<file path="src/rtl/ddr_request_arbiter_pkg.sv">
`default_nettype none
// ============================================================================
// Module   : ddr_arb_pkg
// Purpose  : Shared widths, FSM encoding and command-select constants for
//            the DDR request arbiter.
// Revision : 1.0  initial release
// ============================================================================
package ddr_arb_pkg;

    localparam int ADDR_W  = 24;
    localparam int DATA_W  = 16;
    localparam int LEVEL_W = 7;
    localparam int STAT_W  = 16;

    typedef enum logic [2:0] {
        ST_IDLE          = 3'd0,
        ST_REFRESH       = 3'd1,
        ST_READ          = 3'd2,
        ST_WRITE         = 3'd3,
        ST_WRITE_RELEASE = 3'd4
    } arb_state_e;

    // One-hot controller command: {refresh, write, read}
    typedef logic [2:0] cmd_t;
    localparam cmd_t CMD_NONE    = 3'b000;
    localparam cmd_t CMD_READ    = 3'b001;
    localparam cmd_t CMD_WRITE   = 3'b010;
    localparam cmd_t CMD_REFRESH = 3'b100;

    typedef struct packed {
        logic [ADDR_W-1:0] addr;
        logic [DATA_W-1:0] data;
    } wr_entry_t;

    function automatic cmd_t state_cmd(input arb_state_e s);
        case (s)
            ST_REFRESH: return CMD_REFRESH;
            ST_READ:    return CMD_READ;
            ST_WRITE:   return CMD_WRITE;
            default:    return CMD_NONE;
        endcase
    endfunction

endpackage
`default_nettype wire

</file>
<file path="src/rtl/ddr_request_arbiter_if.sv">
`default_nettype none
// ============================================================================
// Module   : ddr_request_arbiter_if
// Purpose  : Client-side and controller-side signals of the DDR arbiter.
//            slave = arbiter view, master = surrounding system view.
// Revision : 1.0  initial release
// ============================================================================
interface ddr_request_arbiter_if
    import ddr_arb_pkg::*;
();
    logic                rd_req;
    logic [ADDR_W-1:0]   rd_addr;
    logic                rd_ack;
    logic [DATA_W-1:0]   rd_data;
    logic                wr_valid;
    logic [ADDR_W-1:0]   wr_addr;
    logic [DATA_W-1:0]   wr_data;
    logic                wr_ready;
    logic                ddr_read;
    logic [ADDR_W-1:0]   ddr_read_addr;
    logic                ddr_read_ack;
    logic [DATA_W-1:0]   ddr_read_data;
    logic                ddr_write;
    logic [ADDR_W-1:0]   ddr_write_addr;
    logic [DATA_W-1:0]   ddr_write_data;
    logic                ddr_write_ack;
    logic                ddr_refresh;
    logic [LEVEL_W-1:0]  fifo_level;
    logic                refresh_missed;
    logic [STAT_W-1:0]   stat_reads;
    logic [STAT_W-1:0]   stat_writes;

    modport slave (
        input  rd_req, rd_addr, wr_valid, wr_addr, wr_data,
               ddr_read_ack, ddr_read_data, ddr_write_ack,
        output rd_ack, rd_data, wr_ready,
               ddr_read, ddr_read_addr, ddr_write, ddr_write_addr, ddr_write_data,
               ddr_refresh, fifo_level, refresh_missed, stat_reads, stat_writes
    );

    modport master (
        output rd_req, rd_addr, wr_valid, wr_addr, wr_data,
               ddr_read_ack, ddr_read_data, ddr_write_ack,
        input  rd_ack, rd_data, wr_ready,
               ddr_read, ddr_read_addr, ddr_write, ddr_write_addr, ddr_write_data,
               ddr_refresh, fifo_level, refresh_missed, stat_reads, stat_writes
    );

endinterface
`default_nettype wire

</file>
<file path="src/rtl/ddr_request_arbiter_fifo.sv">
`default_nettype none
// ============================================================================
// Module   : ddr_write_fifo
// Purpose  : Synchronous FIFO for posted writes; reports level/full/empty.
// Revision : 1.0  initial release
// ============================================================================
module ddr_write_fifo #(
    parameter int DEPTH   = 16,
    parameter int WIDTH   = 40,
    parameter int LEVEL_W = 7
) (
    input  logic               clk,
    input  logic               rst,
    input  logic               push_i,
    input  logic               pop_i,
    input  logic [WIDTH-1:0]   data_i,
    output logic [WIDTH-1:0]   head_o,
    output logic [LEVEL_W-1:0] level_o,
    output logic               full_o,
    output logic               empty_o
);

    localparam int PTR_W = $clog2(DEPTH);

    logic [WIDTH-1:0]   mem_q [DEPTH];
    logic [PTR_W-1:0]   wr_ptr_q;
    logic [PTR_W-1:0]   rd_ptr_q;
    logic [LEVEL_W-1:0] level_q;
    logic               push_ok;
    logic               pop_ok;

    assign full_o  = (level_q == LEVEL_W'(DEPTH));
    assign empty_o = (level_q == '0);
    assign push_ok = push_i & ~full_o;
    assign pop_ok  = pop_i & ~empty_o;
    assign head_o  = mem_q[rd_ptr_q];
    assign level_o = level_q;

    // Storage carries no reset: contents are meaningless while level is 0.
    always_ff @(posedge clk) begin
        if (push_ok) begin
            mem_q[wr_ptr_q] <= data_i;
        end
    end

    // Power-of-two depth lets the pointers wrap naturally.
    always_ff @(posedge clk or posedge rst) begin
        if (rst) begin
            wr_ptr_q <= '0;
            rd_ptr_q <= '0;
            level_q  <= '0;
        end else begin
            if (push_ok) wr_ptr_q <= wr_ptr_q + 1'b1;
            if (pop_ok)  rd_ptr_q <= rd_ptr_q + 1'b1;
            case ({push_ok, pop_ok})
                2'b10:   level_q <= level_q + 1'b1;
                2'b01:   level_q <= level_q - 1'b1;
                default: level_q <= level_q;
            endcase
        end
    end

endmodule
`default_nettype wire

</file>
<file path="src/rtl/ddr_request_arbiter.sv">
`default_nettype none
// ============================================================================
// Module   : ddr_request_arbiter
// Purpose  : Merges VGA reads, posted draw-engine writes and auto-refresh onto
//            the DDR controller. Optional macro ARB_STATS_EN adds counters.
// Revision : 1.0  initial release
// ============================================================================
module ddr_request_arbiter
    import ddr_arb_pkg::*;
#(
    parameter int FIFO_DEPTH       = 16,
    parameter int REFRESH_INTERVAL = 1000,
    parameter int GUARD_CYCLES     = 14
) (
    input  logic                  clk,
    input  logic                  rst,
    ddr_request_arbiter_if.slave  bus
);

    localparam int REF_W = $clog2(REFRESH_INTERVAL + 1);
    localparam int GRD_W = $clog2(GUARD_CYCLES + 1);
    localparam logic [REF_W-1:0] REF_RELOAD = REF_W'(REFRESH_INTERVAL);
    localparam logic [GRD_W-1:0] GRD_RELOAD = GRD_W'(GUARD_CYCLES);

    arb_state_e         state_q, state_d;
    cmd_t               cmd_q;
    logic [ADDR_W-1:0]  rd_addr_q, rd_addr_d;
    wr_entry_t          wr_entry_q, wr_entry_d;
    logic               ready_q;
    logic               rd_ack_d;
    logic               fifo_pop_d;

    logic [REF_W-1:0]   ref_cnt_q;
    logic               ref_reload_d;
    logic               ref_pending_q, ref_pending_d;
    logic               missed_q;
    logic [GRD_W-1:0]   guard_q;
    logic               rd_ack_prev_q, wr_ack_prev_q;
    logic               ack_rise_d;

    wr_entry_t          fifo_head;
    wr_entry_t          fifo_in;
    logic [LEVEL_W-1:0] fifo_level;
    logic               fifo_full;
    logic               fifo_empty;
    logic               fifo_push;

    assign fifo_in   = '{addr: bus.wr_addr, data: bus.wr_data};
    assign fifo_push = bus.wr_valid & ready_q & ~fifo_full;

    ddr_write_fifo #(
        .DEPTH   (FIFO_DEPTH),
        .WIDTH   ($bits(wr_entry_t)),
        .LEVEL_W (LEVEL_W)
    ) u_fifo (
        .clk     (clk),
        .rst     (rst),
        .push_i  (fifo_push),
        .pop_i   (fifo_pop_d),
        .data_i  (fifo_in),
        .head_o  (fifo_head),
        .level_o (fifo_level),
        .full_o  (fifo_full),
        .empty_o (fifo_empty)
    );

    always_comb begin
        state_d    = state_q;
        rd_addr_d  = rd_addr_q;
        wr_entry_d = wr_entry_q;
        rd_ack_d   = 1'b0;
        fifo_pop_d = 1'b0;
        case (state_q)
            ST_IDLE: begin
                if (ref_pending_q && (guard_q == '0)) begin
                    state_d = ST_REFRESH;
                end else if (bus.rd_req) begin
                    state_d   = ST_READ;
                    rd_addr_d = bus.rd_addr;
                end else if (!fifo_empty) begin
                    state_d    = ST_WRITE;
                    wr_entry_d = fifo_head;
                end
            end
            ST_REFRESH: state_d = ST_IDLE;
            ST_READ: begin
                if (bus.ddr_read_ack) begin
                    rd_ack_d = 1'b1;
                    state_d  = ST_IDLE;
                end
            end
            ST_WRITE: begin
                if (bus.ddr_write_ack) begin
                    fifo_pop_d = 1'b1;
                    state_d    = ST_WRITE_RELEASE;
                end
            end
            // The write ack is a level; a new command must wait for it to fall.
            ST_WRITE_RELEASE: begin
                if (!bus.ddr_write_ack) state_d = ST_IDLE;
            end
            default: state_d = ST_IDLE;
        endcase
    end

    always_ff @(posedge clk or posedge rst) begin
        if (rst) begin
            state_q    <= ST_IDLE;
            cmd_q      <= CMD_NONE;
            rd_addr_q  <= '0;
            wr_entry_q <= '0;
            ready_q    <= 1'b0;
        end else begin
            state_q    <= state_d;
            cmd_q      <= state_cmd(state_d);
            rd_addr_q  <= rd_addr_d;
            wr_entry_q <= wr_entry_d;
            ready_q    <= 1'b1;
        end
    end

    // A reload coinciding with the refresh being issued re-arms pending.
    always_comb begin
        ref_reload_d  = (ref_cnt_q == '0);
        ref_pending_d = ref_pending_q;
        if (state_q == ST_REFRESH) ref_pending_d = 1'b0;
        if (ref_reload_d)          ref_pending_d = 1'b1;
        ack_rise_d = (bus.ddr_read_ack & ~rd_ack_prev_q) |
                     (bus.ddr_write_ack & ~wr_ack_prev_q);
    end

    always_ff @(posedge clk or posedge rst) begin
        if (rst) begin
            ref_cnt_q     <= REF_RELOAD;
            ref_pending_q <= 1'b0;
            missed_q      <= 1'b0;
            guard_q       <= GRD_RELOAD;
            rd_ack_prev_q <= 1'b0;
            wr_ack_prev_q <= 1'b0;
        end else begin
            ref_cnt_q     <= ref_reload_d ? REF_RELOAD : ref_cnt_q - 1'b1;
            ref_pending_q <= ref_pending_d;
            if (ref_reload_d && ref_pending_q && (state_q != ST_REFRESH)) begin
                missed_q <= 1'b1;
            end
            rd_ack_prev_q <= bus.ddr_read_ack;
            wr_ack_prev_q <= bus.ddr_write_ack;
            if (ack_rise_d || (state_q == ST_REFRESH)) begin
                guard_q <= GRD_RELOAD;
            end else if (guard_q != '0) begin
                guard_q <= guard_q - 1'b1;
            end
        end
    end

    assign bus.rd_ack         = rd_ack_d;
    assign bus.rd_data        = rd_ack_d ? bus.ddr_read_data : '0;
    assign bus.wr_ready       = ready_q & ~fifo_full;
    assign bus.ddr_read       = |(cmd_q & CMD_READ);
    assign bus.ddr_write      = |(cmd_q & CMD_WRITE);
    assign bus.ddr_refresh    = |(cmd_q & CMD_REFRESH);
    assign bus.ddr_read_addr  = rd_addr_q;
    assign bus.ddr_write_addr = wr_entry_q.addr;
    assign bus.ddr_write_data = wr_entry_q.data;
    assign bus.fifo_level     = fifo_level;
    assign bus.refresh_missed = missed_q;

`ifdef ARB_STATS_EN
    logic [STAT_W-1:0] stat_rd_q;
    logic [STAT_W-1:0] stat_wr_q;

    always_ff @(posedge clk or posedge rst) begin
        if (rst) begin
            stat_rd_q <= '0;
            stat_wr_q <= '0;
        end else begin
            if (rd_ack_d && (stat_rd_q != '1))   stat_rd_q <= stat_rd_q + 1'b1;
            if (fifo_pop_d && (stat_wr_q != '1)) stat_wr_q <= stat_wr_q + 1'b1;
        end
    end

    assign bus.stat_reads  = stat_rd_q;
    assign bus.stat_writes = stat_wr_q;
`else
    assign bus.stat_reads  = '0;
    assign bus.stat_writes = '0;
`endif

endmodule
`default_nettype wire

</file>
<file path="src/flat_wrapper.sv">
// flat-port wrapper written by rule: the top's interface ports become plain ports
module ddr_request_arbiter_flat import ddr_arb_pkg::*;
#(
    parameter int FIFO_DEPTH       = 16,
    parameter int REFRESH_INTERVAL = 1000,
    parameter int GUARD_CYCLES     = 14
)
  (clk, rst, bus_rd_req, bus_rd_addr, bus_wr_valid, bus_wr_addr, bus_wr_data, bus_ddr_read_ack, bus_ddr_read_data, bus_ddr_write_ack, bus_rd_ack, bus_rd_data, bus_wr_ready, bus_ddr_read, bus_ddr_read_addr, bus_ddr_write, bus_ddr_write_addr, bus_ddr_write_data, bus_ddr_refresh, bus_fifo_level, bus_refresh_missed, bus_stat_reads, bus_stat_writes);
  ddr_request_arbiter_if bus_i ();
  input  logic clk;
  input  logic rst;
  input wire logic [$bits(bus_i.rd_req)-1:0] bus_rd_req;
  input wire logic [$bits(bus_i.rd_addr)-1:0] bus_rd_addr;
  input wire logic [$bits(bus_i.wr_valid)-1:0] bus_wr_valid;
  input wire logic [$bits(bus_i.wr_addr)-1:0] bus_wr_addr;
  input wire logic [$bits(bus_i.wr_data)-1:0] bus_wr_data;
  input wire logic [$bits(bus_i.ddr_read_ack)-1:0] bus_ddr_read_ack;
  input wire logic [$bits(bus_i.ddr_read_data)-1:0] bus_ddr_read_data;
  input wire logic [$bits(bus_i.ddr_write_ack)-1:0] bus_ddr_write_ack;
  output wire logic [$bits(bus_i.rd_ack)-1:0] bus_rd_ack;
  output wire logic [$bits(bus_i.rd_data)-1:0] bus_rd_data;
  output wire logic [$bits(bus_i.wr_ready)-1:0] bus_wr_ready;
  output wire logic [$bits(bus_i.ddr_read)-1:0] bus_ddr_read;
  output wire logic [$bits(bus_i.ddr_read_addr)-1:0] bus_ddr_read_addr;
  output wire logic [$bits(bus_i.ddr_write)-1:0] bus_ddr_write;
  output wire logic [$bits(bus_i.ddr_write_addr)-1:0] bus_ddr_write_addr;
  output wire logic [$bits(bus_i.ddr_write_data)-1:0] bus_ddr_write_data;
  output wire logic [$bits(bus_i.ddr_refresh)-1:0] bus_ddr_refresh;
  output wire logic [$bits(bus_i.fifo_level)-1:0] bus_fifo_level;
  output wire logic [$bits(bus_i.refresh_missed)-1:0] bus_refresh_missed;
  output wire logic [$bits(bus_i.stat_reads)-1:0] bus_stat_reads;
  output wire logic [$bits(bus_i.stat_writes)-1:0] bus_stat_writes;
  assign bus_i.rd_req = bus_rd_req;
  assign bus_i.rd_addr = bus_rd_addr;
  assign bus_i.wr_valid = bus_wr_valid;
  assign bus_i.wr_addr = bus_wr_addr;
  assign bus_i.wr_data = bus_wr_data;
  assign bus_i.ddr_read_ack = bus_ddr_read_ack;
  assign bus_i.ddr_read_data = bus_ddr_read_data;
  assign bus_i.ddr_write_ack = bus_ddr_write_ack;
  assign bus_rd_ack = bus_i.rd_ack;
  assign bus_rd_data = bus_i.rd_data;
  assign bus_wr_ready = bus_i.wr_ready;
  assign bus_ddr_read = bus_i.ddr_read;
  assign bus_ddr_read_addr = bus_i.ddr_read_addr;
  assign bus_ddr_write = bus_i.ddr_write;
  assign bus_ddr_write_addr = bus_i.ddr_write_addr;
  assign bus_ddr_write_data = bus_i.ddr_write_data;
  assign bus_ddr_refresh = bus_i.ddr_refresh;
  assign bus_fifo_level = bus_i.fifo_level;
  assign bus_refresh_missed = bus_i.refresh_missed;
  assign bus_stat_reads = bus_i.stat_reads;
  assign bus_stat_writes = bus_i.stat_writes;
  ddr_request_arbiter #(.FIFO_DEPTH(FIFO_DEPTH), .REFRESH_INTERVAL(REFRESH_INTERVAL), .GUARD_CYCLES(GUARD_CYCLES)) u_core (.clk(clk), .rst(rst), .bus(bus_i));
endmodule
</file>
<file path="config.mk">
export PLATFORM = ihp-sg13g2
export DESIGN_NAME = ddr_request_arbiter_flat
export DESIGN_NICKNAME = d
export VERILOG_FILES = /design/src/rtl/ddr_request_arbiter_pkg.sv /design/src/rtl/ddr_request_arbiter_if.sv /design/src/rtl/ddr_request_arbiter_fifo.sv /design/src/rtl/ddr_request_arbiter.sv /design/src/flat_wrapper.sv
export SDC_FILE = /design/constraint.sdc
export NUM_CORES = 1
export LEC_CHECK = 0
export BUFFER_PORTS_ARGS = -buffer_cell sg13g2_buf_2
export CORE_ASPECT_RATIO = 0.6
export CORE_UTILIZATION = 25
export DETAILED_ROUTE_END_ITERATION = 8
export PLACE_DENSITY_LB_ADDON = 0.25
export SETUP_SLACK_MARGIN = 0.2
export SYNTH_ARGS = -nofsm -noshare
export SYNTH_HDL_FRONTEND = slang
export SYNTH_SLANG_ARGS = --single-unit
</file>
<file path="constraint.sdc">
create_clock -name clk -period 5.1 [get_ports clk]
set_input_delay 0.51 -clock clk [delete_from_list [all_inputs] [get_ports clk]]
set_output_delay 0.51 -clock clk [all_outputs]
set_load 0.005 [all_outputs]
</file>
# --- Word level (Yosys, flattened, before mapping) ---
# Memories as Yosys holds them, arrays and structs flattened. A register that Yosys moved wholly into a read port is not among the register bits.
# Cells that the tools add are included.
totals:
  register_bits: 64
  ram_bits: 640
  input_bits: 86
  out_inout_bits: 125
  word_cells: 80
  memories: 1
op_classes:
  addsub: 6
  n_eq_ne: 11
  n_mux: 21
  bitwise_logic: 14
  reduce_logical: 14
mem_list:
  columns: ["name", "depth", "width", "read_ports", "rd_clocked_by_memory_dff", "wr", "line", "source"]
  rows:
  - ["u_core.u_fifo.mem_q", 16, 40, 1, 1, 1, "ddr_request_arbiter_fifo.sv:25", "logic [WIDTH-1:0] mem_q [DEPTH];"]
op_table:
  columns: ["cell", "n"]
  rows:
  - ["two-way mux 3 bit", 6]
  - ["two-way mux 16 bit", 1]
  - ["one-hot mux 7 bit (2 select lines)", 1]
  - ["equality test 3 x 2 -> 1 bit (second input constant)", 4]
  - ["one-hot mux 3 bit (4 select lines)", 1]
  - ["zero test 10 bit", 1]
  - ["two-way mux 10 bit", 1]
  - ["subtractor 10 x 1 -> 10 bit (second input constant)", 1]
  - ["one-hot mux 3 bit (3 select lines)", 1]
  - ["adder 4 x 1 -> 4 bit (second input constant)", 2]
  - ["two-way mux 1 bit", 8]
  - ["two-way mux 4 bit", 2]
  - ["adder 7 x 1 -> 7 bit (second input constant)", 1]
  - ["bitwise AND 1 bit", 7]
  - ["equality test 7 x 5 -> 1 bit (second input constant)", 1]
  - ["zero test 7 bit", 1]
  - ["subtractor 7 x 1 -> 7 bit (second input constant)", 1]
  - ["equality test 3 x 1 -> 1 bit (second input constant)", 2]
  - ["NOT 1 bit", 6]
  - ["nonzero test 2 bit", 3]
  - ["zero test 4 bit", 1]
  - ["AND reduction 4 bit", 1]
  - ["nonzero test 4 bit", 1]
  - ["subtractor 4 x 1 -> 4 bit (second input constant)", 1]
  - ["other kinds (9)", 11]

# --- Logic depth before layout (Yosys ltp) ---
depth:
  word_depth: 7
  ltp_mapped: 10
  mapped_depth_nobuf: 5

# --- Modules after synthesis ---
# A second synthesis with hierarchy kept.
hier_totals:
  cells_unflattened: 2196
  area_unflattened_um2: 62674.7
modules_own_cells:
  columns: ["module", "instances", "cells_per_inst", "area_each_um2", "seq_area_each_um2"]
  rows:
  - ["ddr_write_fifo", 1, 1902, 55720.1, 32087.7]
  - ["ddr_request_arbiter", 1, 294, 6954.6, 4360.0]

# --- Least setup slack after synthesis ---
# OpenSTA, ideal clock, no wires.
synth_timing:
  path_kind: "input to output"
  from: "in bus_ddr_read_ack"
  to: "out bus_rd_data[10]"
  t_arrival_ns: 1.033
  path_slack_ns: 3.557
  stages: 5
  path_buffers: 2
  cell_sequence: "inv_1 > nor3_1 > buf_1 > buf_1 > and2_1"
synth_via:
  elab_chain_len: 3
synth_lines:
  columns: ["element", "line", "source"]
  rows:
  - ["start, declared", "flat_wrapper.sv:17", "input wire logic [$bits(bus_i.ddr_read_ack)-1:0] bus_ddr_read_ack;"]
  - ["two-way mux 1 bit", "ddr_request_arbiter.sv:87", "if (bus.ddr_read_ack) begin"]
  - ["two-way mux 1 bit", "ddr_request_arbiter.sv:73", "case (state_q)"]
  - ["via bus_rd_ack", "flat_wrapper.sv:20", "output wire logic [$bits(bus_i.rd_ack)-1:0] bus_rd_ack;"]
  - ["two-way mux 16 bit", "ddr_request_arbiter.sv:157", "assign bus.rd_data = rd_ack_d ? bus.ddr_read_data : '0;"]
  - ["end, declared", "flat_wrapper.sv:21", "output wire logic [$bits(bus_i.rd_data)-1:0] bus_rd_data;"]
# The timed path passes the listed nets, and every way through them passes these cells.

# --- Worst setup path in the final report ---
layout_timing:
  from: "reg u_core.u_fifo.level_q[1] (netlist: u_core.u_fifo.level_o[1])"
  to: "mem u_core.u_fifo.mem_q[11][38]"
layout_via:
  elab_chain_len: 6
layout_lines:
  columns: ["element", "line", "source"]
  rows:
  - ["start, declared", "ddr_request_arbiter_fifo.sv:28", "logic [LEVEL_W-1:0] level_q;"]
  - ["start signal, assigned", "ddr_request_arbiter_fifo.sv:56", "2'b10: level_q <= level_q + 1'b1;"]
  - ["start signal, assigned", "ddr_request_arbiter_fifo.sv:57", "2'b01: level_q <= level_q - 1'b1;"]
  - ["start signal, assigned", "ddr_request_arbiter_fifo.sv:58", "default: level_q <= level_q;"]
  - ["equality test 7 x 5 -> 1 bit (*)", "ddr_request_arbiter_fifo.sv:32", "assign full_o = (level_q == LEVEL_W'(DEPTH));"]
  - ["NOT 1 bit (*)", "ddr_request_arbiter_fifo.sv:34, ddr_request_arbiter.sv:49", null]
  - ["bitwise AND 1 bit", "ddr_request_arbiter.sv:49", "assign fifo_push = bus.wr_valid & ready_q & ~fifo_full;"]
  - ["bitwise AND 1 bit (*)", "ddr_request_arbiter_fifo.sv:34", "assign push_ok = push_i & ~full_o;"]
  - ["two-way mux 1 bit (*)", "ddr_request_arbiter_fifo.sv:41", "if (push_ok) begin"]
  - ["two-way mux 1 bit (not written as such) (*)", "ddr_request_arbiter_fifo.sv:42", "mem_q[wr_ptr_q] <= data_i;"]
  - ["end, declared", "ddr_request_arbiter_fifo.sv:25", null]
# Mark *: on every way between the ends. The rest lies on a longest branch, timed or not.

==> qor.yml <==
power_and_ir_drop:
  total_leakage_power_nw: 11300
  peakVddDrop_mv: 3.16
  p_per_area_nw_per_um2: 309
  power_mw: 22.3
floorplan:
  dieArea_um2: 287000
  dieHeight_um: 422
  fp.coreArea_um2: 246000
  pin_count: 211
  start_util_pct: 25.3
  rows: 101
  die_w_um: 680
  tapCellCount: 0
routing:
  ant_nets: 0
  drc: 0
  vias: 18600
  drt_wl_total_mm: 122
  drt_iter0_drc: 506
  highest_layer: "Metal4"
  first_pass_iters: 4
  wl_metal2_mm: 53.6
  vias_per_cell: 5.88
  wl_metal4_um: 187
  wire_per_inst_um: 38.5
  metal3_length_mm: 68.4
global_routing:
  gr-total-overflow: 0
  grt_pass1_vias: 21600
  grt_max_degree: 17
  grt_pass1_wl_mm: 175
  antenna_found_initial: 0
  track_usage_pct: 5.43
sta:
  drv_fanout: 1
  period_share_pct: 51.9
  final.setup_skew_ns: 0.0288
  final-max-slew-violation-count: 0
  hold_viol_final: 0
  tightest_slew_ns: 0.840
  setup_tns_ns: 0
  slew_headroom_pct: 66.5
  whs_ns: 0.241
  finalSetupViolCount: 0
  fmax_mhz: 378
  fin_crit_ns: 2.65
  rsz0062_at_grt: "no"
setup_path:
  critPathKind: "reg -> reg"
  rr_endpoint: "u_core.u_fifo.mem_q[11][38]$_DFFE_PP_"
  endpoint_kind: "flip-flop"
  arrival_ns: 2.89
  critPathMaxFanout: 8
  reg2regPathDepth: 8
  cp-start-kind: "flip-flop"
  reg2reg_from: "u_core.u_fifo.level_o[1]$_DFFE_PP0P_"
  reg2reg_slack_ns: 2.45
  required_ns: 5.34
clocking:
  cts_tree: "built"
  cts_setup_buffers: 0
  insertion_delay_ns: 0.37
  cts_resized: 0
  cts.clk_slew.worst_paths_ns: 0.03
  cts_num_sinks: 744
  hold_buffers: 0
  cts-root-buf: "buf_16"
  clockBufferDepth: 3
  cts_buffers: 110
  cts_max_level: 4
placement:
  place_congestion: 0.457
  port_buffers: 178
  dp_hpwl_mm: 91.5
synthesis:
  ys_ff_latch: 744
  yosysWarnings: 1
  synthDistinctLibCells: 39
  synth_cells: 2225
  synth_area_um2: 62300
  ys_seq_area_share_pct: 58.5
  synth_ff_type: "dfrbpq_1"
  syn_area_per_cell_um2: 28.0
final_layout:
  num_antenna_cells: 0
  drive_above_1_share_pct: 9.80
  multi_input_area_um2: 22000
  regArea_um2: 36400
  final_nets: 3257
  syn2layout_area_growth_pct: 15.8
  fillers: 15700
min_path:
  hp-class: "in -> reg"
  holdPathStages: 1
  hp-start: "bus_ddr_read_ack"
  hold_path_end: "u_core.rd_ack_prev_q$_DFF_PP0_"
outcome:
  violations: "fanout limit"
  outcome: "finished, violations left"
run:
  cap_violations: 0
==> state kept, by name (all words and copies together) (netlist names) <==
name,count
u_core.u_fifo.mem_q,640
u_core.cmd_q,3
u_core.ref_pending_q,1
u_core.u_fifo.level_o,7
u_core.guard_q,4
u_core.bus.refresh_missed,1
u_core.ready_q,1
u_core.bus.ddr_write_addr,24
u_core.rd_ack_prev_q,1
u_core.u_fifo.rd_ptr_q,4
u_core.u_fifo.wr_ptr_q,4
u_core.wr_ack_prev_q,1
u_core.state_q,3
u_core.ref_cnt_q,10
u_core.bus.ddr_read_addr,24
u_core.bus.ddr_write_data,16
==> metrics by stage <==
stage	instance area [um2]	util (%)	setup WS, ns	cells
floorplan	67200	-	2.59	2896
global placement	67000	27.3	2.40	3059
detailed placement	67000	27.3	2.39	3059
CTS	72200	29.3	2.41	3172
global route	72200	29.3	2.14	3172
finish	72200	29.3	2.45	3172
==> cells in the final DEF (no fill, tap or decap), types with 10 or more instances in the layout <==
cell type and count:
xnor2_1 14, nand3_1 10, tiehi 641, a22oi_1 84, buf_16 113, mux4_1 160, nor2_1 22, mux2_1 709
tielo 32, and2_1 26, nand2_1 65, inv_1 13, o21ai_1 10, buf_1 273, buf_2 186, dfrbpq_1 744
==> synthesized netlist by cell type, types with 5 or more instances <==
cell type    n  area share [%]
buf_2       31            0.45
a21oi_1      8            0.12
nand3_1     10            0.15
o21ai_1     10            0.15
mux4_1     160             9.8
a22oi_1     84             1.5
buf_1      176             2.0
buf_16      11            0.80
xnor2_1     14            0.33
buf_8       71             2.7
mux2_1     709              21
nand2_1     65            0.76
inv_1       13            0.11
dfrbpq_1   744              58
nor2b_1      7            0.10
nand4_1      6            0.10
buf_4        7            0.16
and2_1      26            0.38
nor2_1      22            0.26
nand2b_1     8            0.12
nor3_1       8            0.12
nor4_2       5            0.17
==> critical path, stage by stage, from the launching register on <==
cell and delay [ns]:
dfrbpq_1 0.24, nor4_2 0.29, nand3_1 0.41, and4_2 0.25, nand2_1 0.27, buf_1 0.24, buf_2 0.24, buf_1 0.32
mux2_1 0.22
==> worst max-delay path by stage <==
| stage | from | endpoint | slack [ns] | depth (start not counted) |
|---|---|---|---|---|
| after floorplan | rst | u_core.bus.ddr_read_addr[0]$_DFFE_PP0P_ | 2.59 | 1 |
| after global placement | bus_wr_valid | u_core.u_fifo.mem_q[13][38]$_DFFE_PP_ | 2.40 | 8 |
| after detailed placement | bus_wr_valid | u_core.u_fifo.mem_q[13][2]$_DFFE_PP_ | 2.39 | 8 |
| after CTS | u_core.u_fifo.level_o[1]$_DFFE_PP0P_ | u_core.u_fifo.mem_q[2][5]$_DFFE_PP_ | 2.41 | 8 |
| after global routing | u_core.u_fifo.level_o[1]$_DFFE_PP0P_ | u_core.u_fifo.mem_q[11][33]$_DFFE_PP_ | 2.14 | 8 |
| final | u_core.u_fifo.level_o[1]$_DFFE_PP0P_ | u_core.u_fifo.mem_q[11][38]$_DFFE_PP_ | 2.45 | 8 |
==> layer usage <==
metal	global-route usage, %	vias to the layer above
Metal5	0	-
Metal4	0	0
Metal3	11.2	59
Metal2	10.3	8567
Metal1	-	10000
==> kinds of logic after synthesis <==
logic type / after synthesis / share of synthesized area [%]
other: 2 / 0.0233
AND/OR/NAND/NOR: 176 / 2.57
multiplexers: 869 / 30.4
buffers and inverters: 309 / 6.26
XOR/XNOR: 18 / 0.419
flip-flops: 744 / 58.5
AO/OA/AOI/OAI: 107 / 1.83
==> power breakdown <==
group / internal [mW] / switching (mW) / total (mW)
sequential: 11.3 / 0.873 / 12.2
clock: 3.22 / 1.78 / 5.01
combinational: 3.21 / 1.90 / 5.11
total: 17.7 / 4.56 / 22.3
==> final cells by class <==
type,count,area share (%)
clock buffers,113,7.10
inverters,13,0.0981
multi-input cells,1170,30.4
flip-flops and latches,744,50.5
tie cells,673,6.77
repair buffers,459,5.08
(Power assumes the default switching activity.)
